File: src/rtl/alu_exec_unit.sv
// Registered EX-stage ALU with Z/C/N flags; latency 1, shifts n cycles, multiply WIDTH cycles.
// Backpressure: busy is high while a shift/multiply iterates; ops presented during busy or flush are dropped.
module alu_exec_unit #(
    parameter int WIDTH = 16,
    parameter int SHW   = $clog2(WIDTH)
) (
    input  logic             clk,
    input  logic             rst,
    input  logic             in_valid,
    input  logic [3:0]       alu_op,
    input  logic [WIDTH-1:0] in1,
    input  logic [WIDTH-1:0] in2,
    input  logic             flush,
    output logic             busy,
    output logic             out_valid,
    output logic [WIDTH-1:0] out,
    output logic [2:0]       flag
);

    localparam logic [3:0] OP_ADD  = 4'h1;
    localparam logic [3:0] OP_NOT  = 4'h2;
    localparam logic [3:0] OP_PASA = 4'h3;
    localparam logic [3:0] OP_PASB = 4'h4;
    localparam logic [3:0] OP_SUB  = 4'h5;
    localparam logic [3:0] OP_AND  = 4'h6;
    localparam logic [3:0] OP_OR   = 4'h7;
    localparam logic [3:0] OP_INC  = 4'h8;
    localparam logic [3:0] OP_DEC  = 4'h9;
    localparam logic [3:0] OP_SETC = 4'hA;
    localparam logic [3:0] OP_CLRC = 4'hB;
    localparam logic [3:0] OP_SHL  = 4'hC;
    localparam logic [3:0] OP_SHR  = 4'hD;
    localparam logic [3:0] OP_MUL  = 4'hE;

    localparam logic [SHW-1:0] N_ONE   = SHW'(1);
    localparam logic [SHW-1:0] CNT_MUL = SHW'(WIDTH - 1);

    typedef enum logic [1:0] {
        IDLE  = 2'd0,
        SHIFT = 2'd1,
        MUL   = 2'd2
    } state_t;

    state_t               state_q;
    logic [SHW-1:0]       cnt_q;
    logic [WIDTH-1:0]     sh_q;
    logic                 shl_q;
    logic [2*WIDTH-1:0]   acc_q;
    logic [2*WIDTH-1:0]   mcand_q;
    logic [WIDTH-1:0]     mplier_q;
    logic [WIDTH-1:0]     out_q;
    logic                 vld_q;
    logic [2:0]           flag_q;

    logic [SHW-1:0]       n;
    logic [WIDTH:0]       sum, diff, inc, dec;
    logic [WIDTH-1:0]     in1_shl1, in1_shr1;
    logic                 accept;

    assign n        = in2[SHW-1:0];
    assign sum      = {1'b0, in1} + {1'b0, in2};
    assign diff     = {1'b0, in1} - {1'b0, in2};
    assign inc      = {1'b0, in1} + {{WIDTH{1'b0}}, 1'b1};
    assign dec      = {1'b0, in1} - {{WIDTH{1'b0}}, 1'b1};
    assign in1_shl1 = {in1[WIDTH-2:0], 1'b0};
    assign in1_shr1 = {1'b0, in1[WIDTH-1:1]};
    assign accept   = in_valid & ~busy & ~flush;

    // Single-cycle result; bit WIDTH of the extended add/sub is the carry/borrow
    logic             sc_vld, sc_c, sc_zn, start_shift, start_mul;
    logic [WIDTH-1:0] sc_res;
    logic [2:0]       sc_flag;

    always_comb begin
        sc_vld      = 1'b0;
        sc_res      = out_q;
        sc_c        = flag_q[1];
        sc_zn       = 1'b1;
        start_shift = 1'b0;
        start_mul   = 1'b0;
        case (alu_op)
            OP_ADD:  begin sc_vld = 1'b1; sc_res = sum[WIDTH-1:0];  sc_c = sum[WIDTH];  end
            OP_NOT:  begin sc_vld = 1'b1; sc_res = ~in2;                                 end
            OP_PASA: begin sc_vld = 1'b1; sc_res = in1;                                  end
            OP_PASB: begin sc_vld = 1'b1; sc_res = in2;                                  end
            OP_SUB:  begin sc_vld = 1'b1; sc_res = diff[WIDTH-1:0]; sc_c = diff[WIDTH]; end
            OP_AND:  begin sc_vld = 1'b1; sc_res = in1 & in2;                            end
            OP_OR:   begin sc_vld = 1'b1; sc_res = in1 | in2;                            end
            OP_INC:  begin sc_vld = 1'b1; sc_res = inc[WIDTH-1:0];  sc_c = inc[WIDTH];  end
            OP_DEC:  begin sc_vld = 1'b1; sc_res = dec[WIDTH-1:0];  sc_c = dec[WIDTH];  end
            OP_SETC: begin sc_vld = 1'b1; sc_c = 1'b1; sc_zn = 1'b0;                     end
            OP_CLRC: begin sc_vld = 1'b1; sc_c = 1'b0; sc_zn = 1'b0;                     end
            OP_SHL, OP_SHR: begin
                if (n > N_ONE) begin
                    start_shift = 1'b1;
                end else begin
                    sc_vld = 1'b1;
                    if (n == N_ONE) begin
                        sc_res = (alu_op == OP_SHL) ? in1_shl1 : in1_shr1;
                        sc_c   = (alu_op == OP_SHL) ? in1[WIDTH-1] : in1[0];
                    end else begin
                        sc_res = in1;
                    end
                end
            end
            OP_MUL:  start_mul = 1'b1;
            default: ;
        endcase
        sc_flag = {sc_zn ? sc_res[WIDTH-1] : flag_q[2],
                   sc_c,
                   sc_zn ? (sc_res == '0) : flag_q[0]};
    end

    // One iteration step of the running shift or multiply
    logic [WIDTH-1:0]   sh_step, mc_res;
    logic               sh_cout, mc_c, last;
    logic [2*WIDTH-1:0] acc_step;
    logic [2:0]         mc_flag;

    always_comb begin
        sh_step  = shl_q ? {sh_q[WIDTH-2:0], 1'b0} : {1'b0, sh_q[WIDTH-1:1]};
        sh_cout  = shl_q ? sh_q[WIDTH-1] : sh_q[0];
        acc_step = acc_q + (mplier_q[0] ? mcand_q : '0);
        if (state_q == SHIFT) begin
            mc_res = sh_step;
            mc_c   = sh_cout;
        end else begin
            mc_res = acc_step[WIDTH-1:0];
            mc_c   = |acc_step[2*WIDTH-1:WIDTH];
        end
        mc_flag = {mc_res[WIDTH-1], mc_c, mc_res == '0};
        last    = (cnt_q == N_ONE);
    end

    always_ff @(posedge clk or posedge rst) begin
        if (rst) begin
            state_q  <= IDLE;
            cnt_q    <= '0;
            sh_q     <= '0;
            shl_q    <= 1'b0;
            acc_q    <= '0;
            mcand_q  <= '0;
            mplier_q <= '0;
            out_q    <= '0;
            vld_q    <= 1'b0;
            flag_q   <= 3'b000;
        end else begin
            vld_q <= 1'b0;
            case (state_q)
                IDLE: begin
                    if (accept) begin
                        if (start_shift) begin
                            state_q <= SHIFT;
                            shl_q   <= (alu_op == OP_SHL);
                            sh_q    <= (alu_op == OP_SHL) ? in1_shl1 : in1_shr1;
                            cnt_q   <= n - N_ONE;
                        end else if (start_mul) begin
                            // Bit 0 of the multiplier is consumed at the accept edge
                            state_q  <= MUL;
                            acc_q    <= in2[0] ? {{WIDTH{1'b0}}, in1} : '0;
                            mcand_q  <= {{(WIDTH-1){1'b0}}, in1, 1'b0};
                            mplier_q <= {1'b0, in2[WIDTH-1:1]};
                            cnt_q    <= CNT_MUL;
                        end else if (sc_vld) begin
                            out_q  <= sc_res;
                            flag_q <= sc_flag;
                            vld_q  <= 1'b1;
                        end
                    end
                end
                SHIFT, MUL: begin
                    if (flush) begin
                        state_q <= IDLE;
                    end else begin
                        cnt_q <= cnt_q - N_ONE;
                        if (state_q == SHIFT) begin
                            sh_q <= sh_step;
                        end else begin
                            acc_q    <= acc_step;
                            mcand_q  <= {mcand_q[2*WIDTH-2:0], 1'b0};
                            mplier_q <= {1'b0, mplier_q[WIDTH-1:1]};
                        end
                        if (last) begin
                            state_q <= IDLE;
                            out_q   <= mc_res;
                            flag_q  <= mc_flag;
                            vld_q   <= 1'b1;
                        end
                    end
                end
                default: state_q <= IDLE;
            endcase
        end
    end

    assign busy      = (state_q != IDLE);
    assign out_valid = vld_q;
    assign out       = out_q;
    assign flag      = flag_q;

endmodule

File: config.mk
export PLATFORM = asap7
export DESIGN_NAME = alu_exec_unit
export DESIGN_NICKNAME = d
export VERILOG_FILES = /design/src/rtl/alu_exec_unit.sv
export SDC_FILE = /design/constraint.sdc
export NUM_CORES = 1
export LEC_CHECK = 0
export BUFFER_PORTS_ARGS = -buffer_cell BUFx2_ASAP7_75t_R
export CAP_MARGIN = 10
export CORE_UTILIZATION = 36
export CORNER = TC
export DETAILED_ROUTE_END_ITERATION = 10
export PLACE_DENSITY = 0.65
export SYNTH_ARGS = -nofsm -noshare
export SYNTH_HDL_FRONTEND = slang
export SYNTH_SLANG_ARGS = --single-unit
File: constraint.sdc
# times in ps, capacitances in fF
create_clock -name clk -period 615 [get_ports clk]
set_clock_uncertainty 10 [all_clocks]
set_input_delay 61.5 -clock clk [delete_from_list [all_inputs] [get_ports clk]]
set_output_delay 61.5 -clock clk [all_outputs]
set_load 1 [all_outputs]
## Yosys cells after proc, flatten, opt, wreduce, memory -nomap -nowiden

Cells that the tools add are included.

| word-level totals | value |
|---|---|
| register bits after elaboration | 123 |
| bits in latches | 0 |
| bits in writable memories | 0 |
| bits in read-only memories | 0 |
| bits of input ports | 40 |
| output and inout port bits | 21 |
| word-level logic and storage cells | 154 |
| memories kept | 0 |

| operators by class | value |
|---|---|
| $add $sub $neg | 7 |
| multipliers | 0 |
| divide/modulo/power cells | 0 |
| $lt $le $gt $ge | 1 |
| equal/unequal tests | 34 |
| shift operators | 0 |
| muxes and demuxes | 76 |
| bitwise logic cells | 7 |
| reduce and logical (&&, ||, !) cells | 18 |

Operators by type and width:

| operator | number |
|---|---|
| 32-bit two-way mux | 11 |
| 16-bit two-way mux | 21 |
| 16-bit one-hot mux with 10 select lines | 1 |
| 32-bit one-hot mux with 2 select lines | 2 |
| 16-bit one-hot mux with 2 select lines | 3 |
| 32-bit adder | 1 |
| 16-bit zero test | 2 |
| 4-bit equality test, second input constant | 7 |
| 2-bit inequality test, second input constant | 11 |
| 3-bit two-way mux | 6 |
| 16-bit by 1-bit adder with 17-bit output, second input constant | 1 |
| 16-bit by 16-bit adder with 17-bit output | 1 |
| 1-bit two-way mux | 17 |
| 16-bit by 1-bit subtractor with 17-bit output, second input constant | 1 |
| 16-bit by 16-bit subtractor with 17-bit output | 1 |
| 16-bit AND | 1 |
| 4-bit by 3-bit equality test with 1-bit output, second input constant | 4 |
| 4-bit two-way mux | 4 |
| 16-bit inverter | 1 |
| 16-bit bitwise OR | 1 |
| 16-bit OR reduction | 1 |
| 4-bit by 1-bit equality test with 1-bit output, second input constant | 3 |
| 3-bit inequality test, second input constant | 4 |
| 11-bit OR reduction | 1 |
| other kinds (24) | 37 |

## Depth between registers and ports, before layout

Gate-level depths: netlist (run 1).

| depth | value |
|---|---|
| depth in word-level cells | 12 |
| depth in mapped cells | 15 |
| gate-level depth less buffers | 12 |

## Least setup slack after synthesis (run 1)

Ideal clock, no wire load.

| timing | value |
|---|---|
| path kind | input port to flip-flop |
| start point | input port in2[0] |
| end point | register flag_q[0] (netlist: flag[0]) |
| arrival | 527.3 ps |
| required time | 586.0 ps |
| setup slack | 58.7 ps |
| stages on the path | 15 |
| buffers on the path | 4 |
| cell sequence | BUFx2 -> BUFx2 -> BUFx2 -> BUFx2 -> AND2x2 -> FAx1 -> OAI21x1 -> AO221x1 -> AO221x1 -> AND3x1 -> XNOR2x2 -> OA211x2 -> AND4x1 -> AND5x1 -> AO31x2 |

| on the way | value |
|---|---|
| cells in the longest elaborated chain, start to end | 11 |
| elaborated cells between the ends (all ways) | 24 |
| classes of those cells | add/sub: 2; order compare: 1; eq/ne: 3; mux: 13; bitwise: 3; reduce/logical: 2 |

Ends and longest elaborated chain:

| element | RTL line | source |
|---|---|---|
| start, declared | 12 | `input logic [WIDTH-1:0] in2,` |
| branches (longest 11 deep; another with 16-bit by 16-bit subtractor with 17-bit output) | -- |  |
| end signal, assigned | 166 | `flag_q <= sc_flag;` |
| end signal, assigned | 186 | `flag_q <= mc_flag;` |
| end, declared | 53 | `logic [2:0] flag_q;` |

Several ways; the timed one is not identified. The select of a mux whose other input is x is not followed.
A chain may end at the register's enable or synchronous reset.

## Worst setup path after layout (run 1)

| timing | value |
|---|---|
| start point | register mplier_q[0] |
| end point | register flag_q[1] (netlist: flag[1]) |

| on the way | value |
|---|---|
| cells in the longest elaborated chain, start to end | 7 |

Ends and longest elaborated chain:

| element | RTL line | source |
|---|---|---|
| start, declared | 50 | `logic [WIDTH-1:0] mplier_q;` |
| start signal, assigned | 162 | `mplier_q <= {1'b0, in2[WIDTH-1:1]};` |
| start signal, assigned | 181 | `mplier_q <= {1'b0, mplier_q[WIDTH-1:1]};` |
| 32-bit two-way mux | 123 | `acc_step = acc_q + (mplier_q[0] ? mcand_q : '0);` |
| 32-bit adder | 123 |  |
| 16-bit OR reduction | 129 | `mc_c = \|acc_step[2*WIDTH-1:WIDTH];` |
| 1-bit two-way mux | 124 | `if (state_q == SHIFT) begin` |
| 3-bit two-way mux | 183 | `if (last) begin` |
| 3-bit two-way mux | 172 | `if (flush) begin` |
| 3-bit one-hot mux with 2 select lines | 149 | `case (state_q)` |

No other way between the ends. The select of a mux whose other input is x is not followed.

==> flow_metrics.py, run 1 <==
metrics = {
    "clock_network": {
        "numCtsBuffers": 17,
        "cts_buffer_depth": 2,
        "clkSinkCount": 121,
        "insertion_delay_ps": 85,
        "cts_resized": 0,
        "cts_root_buf": "BUFx8",
        "cts_tree": "done",
        "clkTransAtPathRegs_ps": 13,
        "h-tree-depth": 4,
    },
    "drt": {
        "m2_length_um": 2250,
        "dr.pass1.iters": 4,
        "dr_wl_m4_um": 697,
        "drt_wl_total_um": 6140,
        "wl_per_cell_um": 2.82,
        "wl_m3_um": 3070,
        "vias": 19100,
        "drc": 0,
        "ant_nets": 0,
        "via_per_inst": 8.77,
        "drt-initial-drc-count": 702,
    },
    "timing": {
        "finalSetupTns_ps": 0,
        "period_share": 0.891,
        "max_clock_freq_mhz": 1820,
        "setup_viol": 0,
        "drv_slew": 0,
        "worst_pin_slew_ps": 254,
        "setup_slack_ps": 66.8,
        "maxSlewHeadroom": 0.205,
        "rsz0062_at_grt": "no",
        "fin_crit_ps": 548,
        "hold_viol_final": 0,
    },
    "yosys": {
        "synth-seq-cells": 121,
        "yosysWarnings": 1,
        "synth_cells": 1889,
        "async_reset_ff_frac": 1.00,
        "seq_area_frac_synth": 0.201,
        "synth_cell_types": 46,
        "syn-cell-area_um2": 228,
        "synth_area_per_cell_um2": 0.121,
        "ys.flop_type": "DFFASRHQNx1",
    },
    "placed_design": {
        "place_congestion": 0.638,
        "post-place-ws_ps": 68.3,
        "io_buffers": 60,
        "dp_hpwl_um": 4710,
    },
    "final_layout": {
        "mostFrequentLayoutCell": "AO21x1",
        "antenna_cells": 0,
        "final_cell_mix": "144 x AO21x1, 133 x INVx1, 121 x DFFASRHQNx1, 121 x TIEHIx1, 109 x OA211x2",
        "fin_util": 0.387,
        "layout-drive-gt1-share": 0.368,
        "area.growth.synth_to_final_pct": 5.81,
        "num-nets-final": 1979,
    },
    "global_routing": {
        "track_usage": 0.0988,
        "grt_pass1_vias": 16500,
        "grt_max_degree": 91,
        "overflow": 0,
        "grt_pass1_wl_um": 9320,
    },
    "critical_path": {
        "critical_path_buf_inv_count": 1,
        "startpoint_type": "register",
        "cpPeakStageDelay_ps": 77,
        "cpMaxStageDelayCell": "DFFASRHQNx1",
        "cp.arrival_ps": 612,
        "cpMostUsedCell": "OR5x1",
        "r2r_slack_ps": 67,
        "rr_worst_depth": 10,
        "cp.required_ps": 678,
        "crit_type": "register to register",
        "worstPathCellList": "BUFx10 > OR5x1 > AO33x2 > OR3x1 > OR4x1 > OA211x2 > XNOR2x1 > OR5x1 > OR5x1 > OA211x2",
        "r2r_end": "flag[1]$_DFFE_PP0P_",
        "cp_top_family": "simple AND/OR/NAND/NOR gates",
        "crit_fanout": 71,
        "timing.rr.start": "mplier_q[0]$_DFFE_PP0P_",
        "endpoint_kind": "register",
    },
    "die": {
        "die_h_um": 27.2,
        "fp-row-count": 92,
        "core_area_um2": 624,
        "io_pins": 61,
        "die_w_um": 27.2,
        "die_area_um2": 739,
        "start_util": 0.366,
    },
    "worst_hold_path": {
        "min_path_type": "input pin to async pin",
    },
    "power": {
        "p_per_area_nw_per_um2": 8440,
        "p_total_uw": 2040,
        "peakVddDrop_uv": 3500,
        "p_leak_uw": 0.189,
    },
    "run_status": {
        "outcome": "finished, final reports clean",
    },
    "flow_run": {
        "cap_violations": 0,
    },
}
-- worst max path at each step --
stage / start / endpoint / slack, ps / cells past startpoint
after floorplan: in2[0] / flag[0]$_DFFE_PP0P_ / 59 / 15
after global placement: in1[1] / flag[0]$_DFFE_PP0P_ / 70 / 12
after detailed placement: in1[1] / flag[0]$_DFFE_PP0P_ / 68 / 12
after CTS: mplier_q[0]$_DFFE_PP0P_ / flag[1]$_DFFE_PP0P_ / 84 / 10
after global routing: mplier_q[0]$_DFFE_PP0P_ / flag[1]$_DFFE_PP0P_ / 57 / 10
final: mplier_q[0]$_DFFE_PP0P_ / flag[1]$_DFFE_PP0P_ / 67 / 10
-- Yosys cell counts, drive strengths merged, types with 13 or more instances --
cell type  count  area, µm²
NOR2          75       6.56
AO21         144       12.6
NAND2         66       5.77
XNOR2         90       14.5
AO33          13       1.90
OAI21         48       5.60
AND4          28       2.86
AO31          14       3.27
AO32          31       3.62
INV          135       5.93
BUF          186       14.2
OA211        109       12.7
OR3           76       6.65
OR5           25       2.92
AOI21        100       11.7
OR4           47       4.80
AOI211        16       2.80
MAJ           42       5.51
XOR2          22       3.53
AND3          98       8.57
DFFASRHQN    121       45.9
AO221         31       4.52
AND2          91       7.96
AO22          13       1.71
OR2          103       9.01
OA21          69       7.04
-- kinds of logic (layout without fill, tap and decap cells) --
group	count (synthesis)	after routing	synth area share
buffers and inverters	321	262	0.0883
AND/OR/NAND/NOR	638	638	0.260
AO/OA/AOI/OAI	652	652	0.346
other	1	121	0.000191
XOR/XNOR	112	112	0.0790
flip-flops	121	121	0.201
adder cells (fa/ha/maj)	44	44	0.0259
-- power breakdown --
part | internal [µW] | switching (µW) | total, µW | leakage (µW)
clock network | 200 | 138 | 338 | 0.0106
logic | 597 | 605 | 1200 | 0.157
registers | 346 | 153 | 499 | 0.0211
-- tightest hold or removal path, stage by stage --
cell and delay (ps):
BUFx2 15, BUFx2 19, INVx3 37
-- state kept, by name (all words and copies together), names as in the netlist --
name,cells
mcand_q,31
shl_q,1
out_valid,1
flag,3
out,16
state_q,2
cnt_q,4
mplier_q,15
acc_q,32
sh_q,16
-- stage by stage --
step                area [µm²]  hold WS (ps)  instances
global placement           234          46.5       2148
global route               242          9.89       2181
finish                     242          10.9       2181
detailed placement         234          47.3       2148
floorplan                  234          44.7       2009
CTS                        242          7.80       2181
-- cell type report --
type | instances | area [µm²]
clock buffer | 17 | 5.31
clock inverter | 15 | 2.30
fill | 3004 | 382
inverter | 135 | 5.96
multi-input combinational | 1446 | 162
sequential | 121 | 45.9
tap | 231 | 6.74
tie | 121 | 5.29
timing repair buffer | 95 | 7.89
-- timing repair --
action	CTS	global route
hold endpoints to repair	33	0
hold buffers	1	0
setup buffers	0	0
-- per-layer routing --
layer | track usage | vias to the layer above | share of wire
M1 | - | 6859 | -
M2 | 0.238 | 10700 | 0.37
M3 | 0.202 | 1453 | 0.50
M4 | 0.0219 | 118 | 0.11
M5 | 0.0178 | 4 | 0.021
M6 | 0 | 0 | 0.00016
M7 | 0 | - | 0
Power figures use the tool's default switching activity.
==> run 2: changes to the inputs <==
--- a/config.mk
+++ b/config.mk
@@ -5,7 +5,7 @@
 export SDC_FILE = /design/constraint.sdc
 export NUM_CORES = 1
 export LEC_CHECK = 0
-export BUFFER_PORTS_ARGS = -buffer_cell BUFx2_ASAP7_75t_R
+export BUFFER_PORTS_ARGS = -buffer_cell BUFx4_ASAP7_75t_R
 export CAP_MARGIN = 10
 export CORE_UTILIZATION = 36
 export CORNER = TC
==> run 2 against run 1 <==
- clock power increased by 5%
- sequential share of layout area fell by 0.10 points
- sequential power about the same
- cell count down 0.23%
- critical path depth stayed put
- power up 1.5%
- worst setup slack improved by 1.7 ps
- register-to-register slack better by 2 ps
- count of clock-buffer cells in the layout increased by 8
- flip-flop and latch count is the same
- hold slack lost 6.5 ps
==> flow_metrics.py, run 2 (synthesis results as in run 1) <==
metrics = {
    "timing": {
        "worst_pin_slew_ps": 191,
        "fin_crit_ps": 547,
        "finalSetupTns_ps": 0,
        "period_share": 0.889,
        "max_clock_freq_mhz": 1830,
        "rsz0062_at_grt": "no",
        "maxSlewHeadroom": 0.402,
        "hold_viol_final": 0,
        "worst_hold_slack_ps": 4.32,
        "drv_slew": 0,
        "setup_viol": 0,
    },
    "drt": {
        "ant_nets": 0,
        "wl_per_cell_um": 2.86,
        "via_per_inst": 8.76,
        "dr.pass1.iters": 4,
        "drt-initial-drc-count": 760,
        "drc": 0,
        "vias": 19100,
        "drt_wl_total_um": 6230,
    },
    "final_layout": {
        "antenna_cells": 0,
        "nFillCells": 3039,
        "area.growth.synth_to_final_pct": 6.37,
        "largestRegisters": "acc_q x32, mcand_q x31",
        "layout-drive-gt1-share": 0.366,
        "top_register": "acc_q",
        "largest_register_ffs": 32,
        "num-nets-final": 1974,
        "mostFrequentLayoutCell": "AO21x1",
        "final_cell_mix": "144 x AO21x1, 133 x INVx1, 121 x DFFASRHQNx1, 121 x TIEHIx1, 109 x OA211x2",
    },
    "critical_path": {
        "cp.required_ps": 676,
        "crit_type": "register to register",
        "endpoint_kind": "register",
        "startpoint_type": "register",
        "rr_worst_depth": 10,
        "cp.arrival_ps": 608,
        "crit_fanout": 56,
    },
    "die": {
        "fp-row-count": 92,
        "io_pins": 61,
        "core_area_um2": 624,
        "start_util": 0.366,
        "die_h_um": 27.2,
        "die_w_um": 27.2,
        "die_area_um2": 739,
    },
    "power": {
        "p_leak_uw": 0.193,
        "p_per_area_nw_per_um2": 8520,
        "peakVddDrop_uv": 3370,
    },
    "clock_network": {
        "cts_root_buf": "BUFx8",
        "insertion_delay_ps": 82,
        "cts_buffer_depth": 2,
        "h-tree-depth": 4,
        "clkSinkCount": 121,
        "cts_tree": "done",
        "cts_resized": 0,
        "cts_setup_buffers": 0,
        "cts_hold_buf": 1,
        "numCtsBuffers": 17,
        "clkTransAtPathRegs_ps": 12,
    },
    "global_routing": {
        "track_usage": 0.0998,
        "grt_pass1_vias": 16600,
        "grt_max_degree": 103,
        "grt_pass1_wl_um": 9350,
        "overflow": 0,
    },
    "run_status": {
        "outcome": "finished, final reports clean",
    },
    "placed_design": {
        "place_congestion": 0.630,
        "dp_hpwl_um": 4670,
        "io_buffers": 60,
    },
    "worst_hold_path": {
        "min_path_type": "input pin to async pin",
    },
    "flow_run": {
        "cap_violations": 0,
    },
}
==> run 2: per-layer routing <==
metal	part of all wire	vias up	wire, µm	track usage
M1	-	6852	-	-
M2	0.37	10600	2290	0.239
M3	0.50	1427	3090	0.204
M4	0.11	155	709	0.0233
M5	0.022	0	138	0.0168
M6	0	0	0	0
M7	0	-	0	0
==> run 2: worst paths after layout <==
kind	to	slack [ps]	from
setup / recovery	flag[1]$_DFFE_PP0P_	68	mplier_q[0]$_DFFE_PP0P_
hold / removal	acc_q[24]$_DFFE_PP0P_	4	rst
setup reg to reg	flag[1]$_DFFE_PP0P_	68	mplier_q[0]$_DFFE_PP0P_
hold reg to reg	mplier_q[2]$_DFFE_PP0P_	47	mplier_q[2]$_DFFE_PP0P_
max in group asynchronous	mplier_q[11]$_DFFE_PP0P_	433	rst
min in group clk	state_q[0]$_DFFE_PP0P_	12	flush
==> run 2: final cells by class <==
type	instances	area (µm²)	area share
Tap cell	231	6.74	0.0277
Sequential cell	121	45.9	0.189
Timing Repair Buffer	90	9.49	0.0391
Inverter	135	5.98	0.0246
Multi-Input combinational cell	1446	162	0.668
Clock buffer	25	6.65	0.0274
Clock inverter	7	0.627	0.00258
Tie cell	121	5.29	0.0218
==> run 2: per-stage QoR <==
step / cell area (µm²) / std cells / total power [µW] / setup slack, ps / utilization
2_1_floorplan: 234 / 2009 / 1560 / 58.7 / -
3_3_place_gp: 235 / 2142 / 1690 / 68.1 / 0.377
3_5_place_dp: 235 / 2142 / 1700 / 61.9 / 0.377
4_1_cts: 243 / 2175 / 2060 / 86.1 / 0.389
5_1_grt: 243 / 2176 / 2140 / 61.0 / 0.390
6_report: 243 / 2176 / 2070 / 68.5 / 0.390
==> run 2: report_power, final <==
part           switching [µW]  leakage [µW]  internal [µW]  total (µW)
registers                 152        0.0211            346         498
logic                     607         0.160            609        1220
clock network             124        0.0111            231         356
total                     883         0.193           1190        2070
==> run 2: worst max-delay path: stages (launching register included) <==
cell and delay (ps):
DFFASRHQNx1 67, BUFx6f 37, OR5x1 71, AO33x2 53
OR3x1 32, OR4x1 38, OA211x2 40, XNOR2x1 23
OR5x1 47, OR5x1 49, OA211x2 33
==> run 3: changes to the inputs <==
--- a/config.mk
+++ b/config.mk
@@ -7,6 +7,8 @@
 export LEC_CHECK = 0
 export BUFFER_PORTS_ARGS = -buffer_cell BUFx4_ASAP7_75t_R
 export CAP_MARGIN = 10
+export CORE_ASPECT_RATIO = 1.1
+export CORE_MARGIN = 1.2
 export CORE_UTILIZATION = 36
 export CORNER = TC
 export DETAILED_ROUTE_END_ITERATION = 10
==> run 3 against run 2 <==
- flip-flop and latch count stayed put
- worst setup slack worse by 12 ps
- sequential share of layout area is 0.14 points higher
- core utilization is 0.45 points lower
- highest routed layer unchanged
==> flow_metrics.py, run 3 (synthesis results as in run 1) <==
metrics = {
    "global_routing": {
        "grt_pass1_vias": 16300,
        "grt_max_degree": 102,
        "overflow": 0,
        "busiest_layer": "M2",
        "m3_usage": 0.204,
        "gr-usage-m4": 0.0215,
        "grt_pass1_wl_um": 9340,
        "grt_util_m2": 0.224,
        "track_usage": 0.0963,
    },
    "drt": {
        "via_per_inst": 8.95,
        "drt_wl_total_um": 6290,
        "drc": 0,
        "vias": 19100,
        "wl_per_cell_um": 2.94,
        "ant_nets": 0,
        "dr.pass1.iters": 4,
        "drt-initial-drc-count": 529,
    },
    "critical_path": {
        "cp.depth": 10,
        "cpMaxStageDelayCell": "DFFASRHQNx1",
        "cp.arrival_ps": 625,
        "rr_worst_depth": 10,
        "crit_type": "register to register",
        "startpoint_type": "register",
        "cpMostUsedCell": "OR5x1",
        "cpPeakStageDelay_ps": 86,
        "r2r_slack_ps": 56,
        "timing.rr.start": "mplier_q[0]$_DFFE_PP0P_",
        "worstPathCellList": "BUFx10 > OR5x1 > AO33x2 > OR3x1 > OR4x1 > OA211x2 > XNOR2x1 > OR5x1 > OR5x1 > OA211x2",
        "critical_path_buf_inv_count": 1,
        "cp_top_family": "simple AND/OR/NAND/NOR gates",
        "crit_fanout": 61,
        "crit_end": "flag[1]$_DFFE_PP0P_",
        "r2r_end": "flag[1]$_DFFE_PP0P_",
        "cp.required_ps": 682,
        "endpoint_kind": "register",
        "crit_start": "mplier_q[0]$_DFFE_PP0P_",
    },
    "flow_run": {
        "cap_violations": 0,
    },
    "die": {
        "io_pins": 61,
        "die_area_um2": 761,
        "die_h_um": 28.8,
        "fp-row-count": 97,
        "core_area_um2": 627,
        "die_w_um": 26.4,
        "start_util": 0.365,
    },
    "clock_network": {
        "clkTransAtPathRegs_ps": 12,
        "cts_root_buf": "BUFx8",
        "cts_hold_buf": 0,
        "clkSinkCount": 121,
        "insertion_delay_ps": 80,
        "cts_resized": 0,
        "cts_setup_buffers": 0,
        "numCtsBuffers": 17,
        "cts_tree": "done",
        "cts_buffer_depth": 2,
        "h-tree-depth": 4,
    },
    "final_layout": {
        "layout-drive-gt1-share": 0.365,
        "antenna_cells": 0,
        "fin_util": 0.385,
        "mostFrequentLayoutCell": "AO21x1",
        "fin_area_um2": 241,
        "nFillCells": 3050,
        "num-nets-final": 1971,
        "largest_register_ffs": 32,
        "final_cell_mix": "144 x AO21x1, 133 x INVx1, 121 x DFFASRHQNx1, 121 x TIEHIx1, 109 x OA211x2",
        "largestRegisters": "acc_q x32, mcand_q x31",
        "top_register": "acc_q",
        "area.growth.synth_to_final_pct": 5.61,
    },
    "power": {
        "p_per_area_nw_per_um2": 8570,
        "p_sw_frac": 0.425,
        "p_seq_frac": 0.241,
        "comb_power_share": 0.589,
        "p_leak_uw": 0.191,
        "internal_power_uw": 1190,
        "peakVddDrop_uv": 4390,
        "clkPwrFrac": 0.170,
        "switching_power_uw": 878,
    },
    "placed_design": {
        "place_congestion": 0.637,
        "post-place-ws_ps": 71.6,
        "dp_hpwl_um": 4740,
        "io_buffers": 60,
        "dpl_cell_area_um2": 234,
    },
    "timing": {
        "worst_pin_slew_ps": 240,
        "drv_slew": 0,
        "period_share": 0.909,
        "rsz0062_at_grt": "no",
        "max_clock_freq_mhz": 1790,
        "hold_viol_final": 0,
        "setup_slack_ps": 56.3,
        "fin_crit_ps": 559,
        "setup_viol": 0,
        "finalSetupTns_ps": 0,
        "maxSlewHeadroom": 0.250,
    },
    "run_status": {
        "outcome": "finished, final reports clean",
    },
    "worst_hold_path": {
        "min_path_type": "input pin to async pin",
    },
}
-- run 3: worst min path at each step --
stage,startpoint,to,slack [ps]
2_1_floorplan,acc_q[0]$_DFFE_PP0P_,acc_q[0]$_DFFE_PP0P_,45
3_3_place_gp,mplier_q[12]$_DFFE_PP0P_,mplier_q[12]$_DFFE_PP0P_,47
3_5_place_dp,mplier_q[8]$_DFFE_PP0P_,mplier_q[8]$_DFFE_PP0P_,47
4_1_cts,rst,acc_q[19]$_DFFE_PP0P_,16
5_1_grt,rst,acc_q[19]$_DFFE_PP0P_,12
6_report,rst,acc_q[19]$_DFFE_PP0P_,10
-- run 3: power by group through the flow --
stage               combinational [µW]  sequential (µW)  clock (µW)
finish                            1220              499         351
global route                      1260              508         363
CTS                               1210              498         353
detailed placement                1200              502           0
global placement                  1200              499           0
floorplan                         1140              415           0
-- run 3: final cells by class --
class	count	area [µm²]	share of cell area
tie cells	121	5.29	0.0219
repair buffers	87	8.89	0.0369
well taps	194	5.66	0.0234
clock buffers	28	6.91	0.0286
clock inverters	4	0.321	0.00133
inverters	135	5.96	0.0247
flip-flops and latches	121	45.9	0.190
multi-input cells	1446	162	0.673
-- run 3: layer usage --
layer / part of all wire / wire length, µm / vias up
M2: 0.36 / 2230 / 10800
M4: 0.11 / 702 / 104
M7: 0 / 0 / -
M3: 0.52 / 3240 / 1355
M6: 0 / 0 / 0
M5: 0.017 / 107 / 0
M1: - / - / 6844
-- run 3: through the flow --
| stage | hold WS (ps) | cells | total power (µW) |
|---|---|---|---|
| 6_report | 9.95 | 2136 | 2070 |
| 2_1_floorplan | 44.7 | 2009 | 1560 |
| 5_1_grt | 12.0 | 2136 | 2130 |
| 4_1_cts | 16.2 | 2136 | 2060 |
| 3_5_place_dp | 47.3 | 2104 | 1700 |
| 3_3_place_gp | 46.8 | 2104 | 1700 |
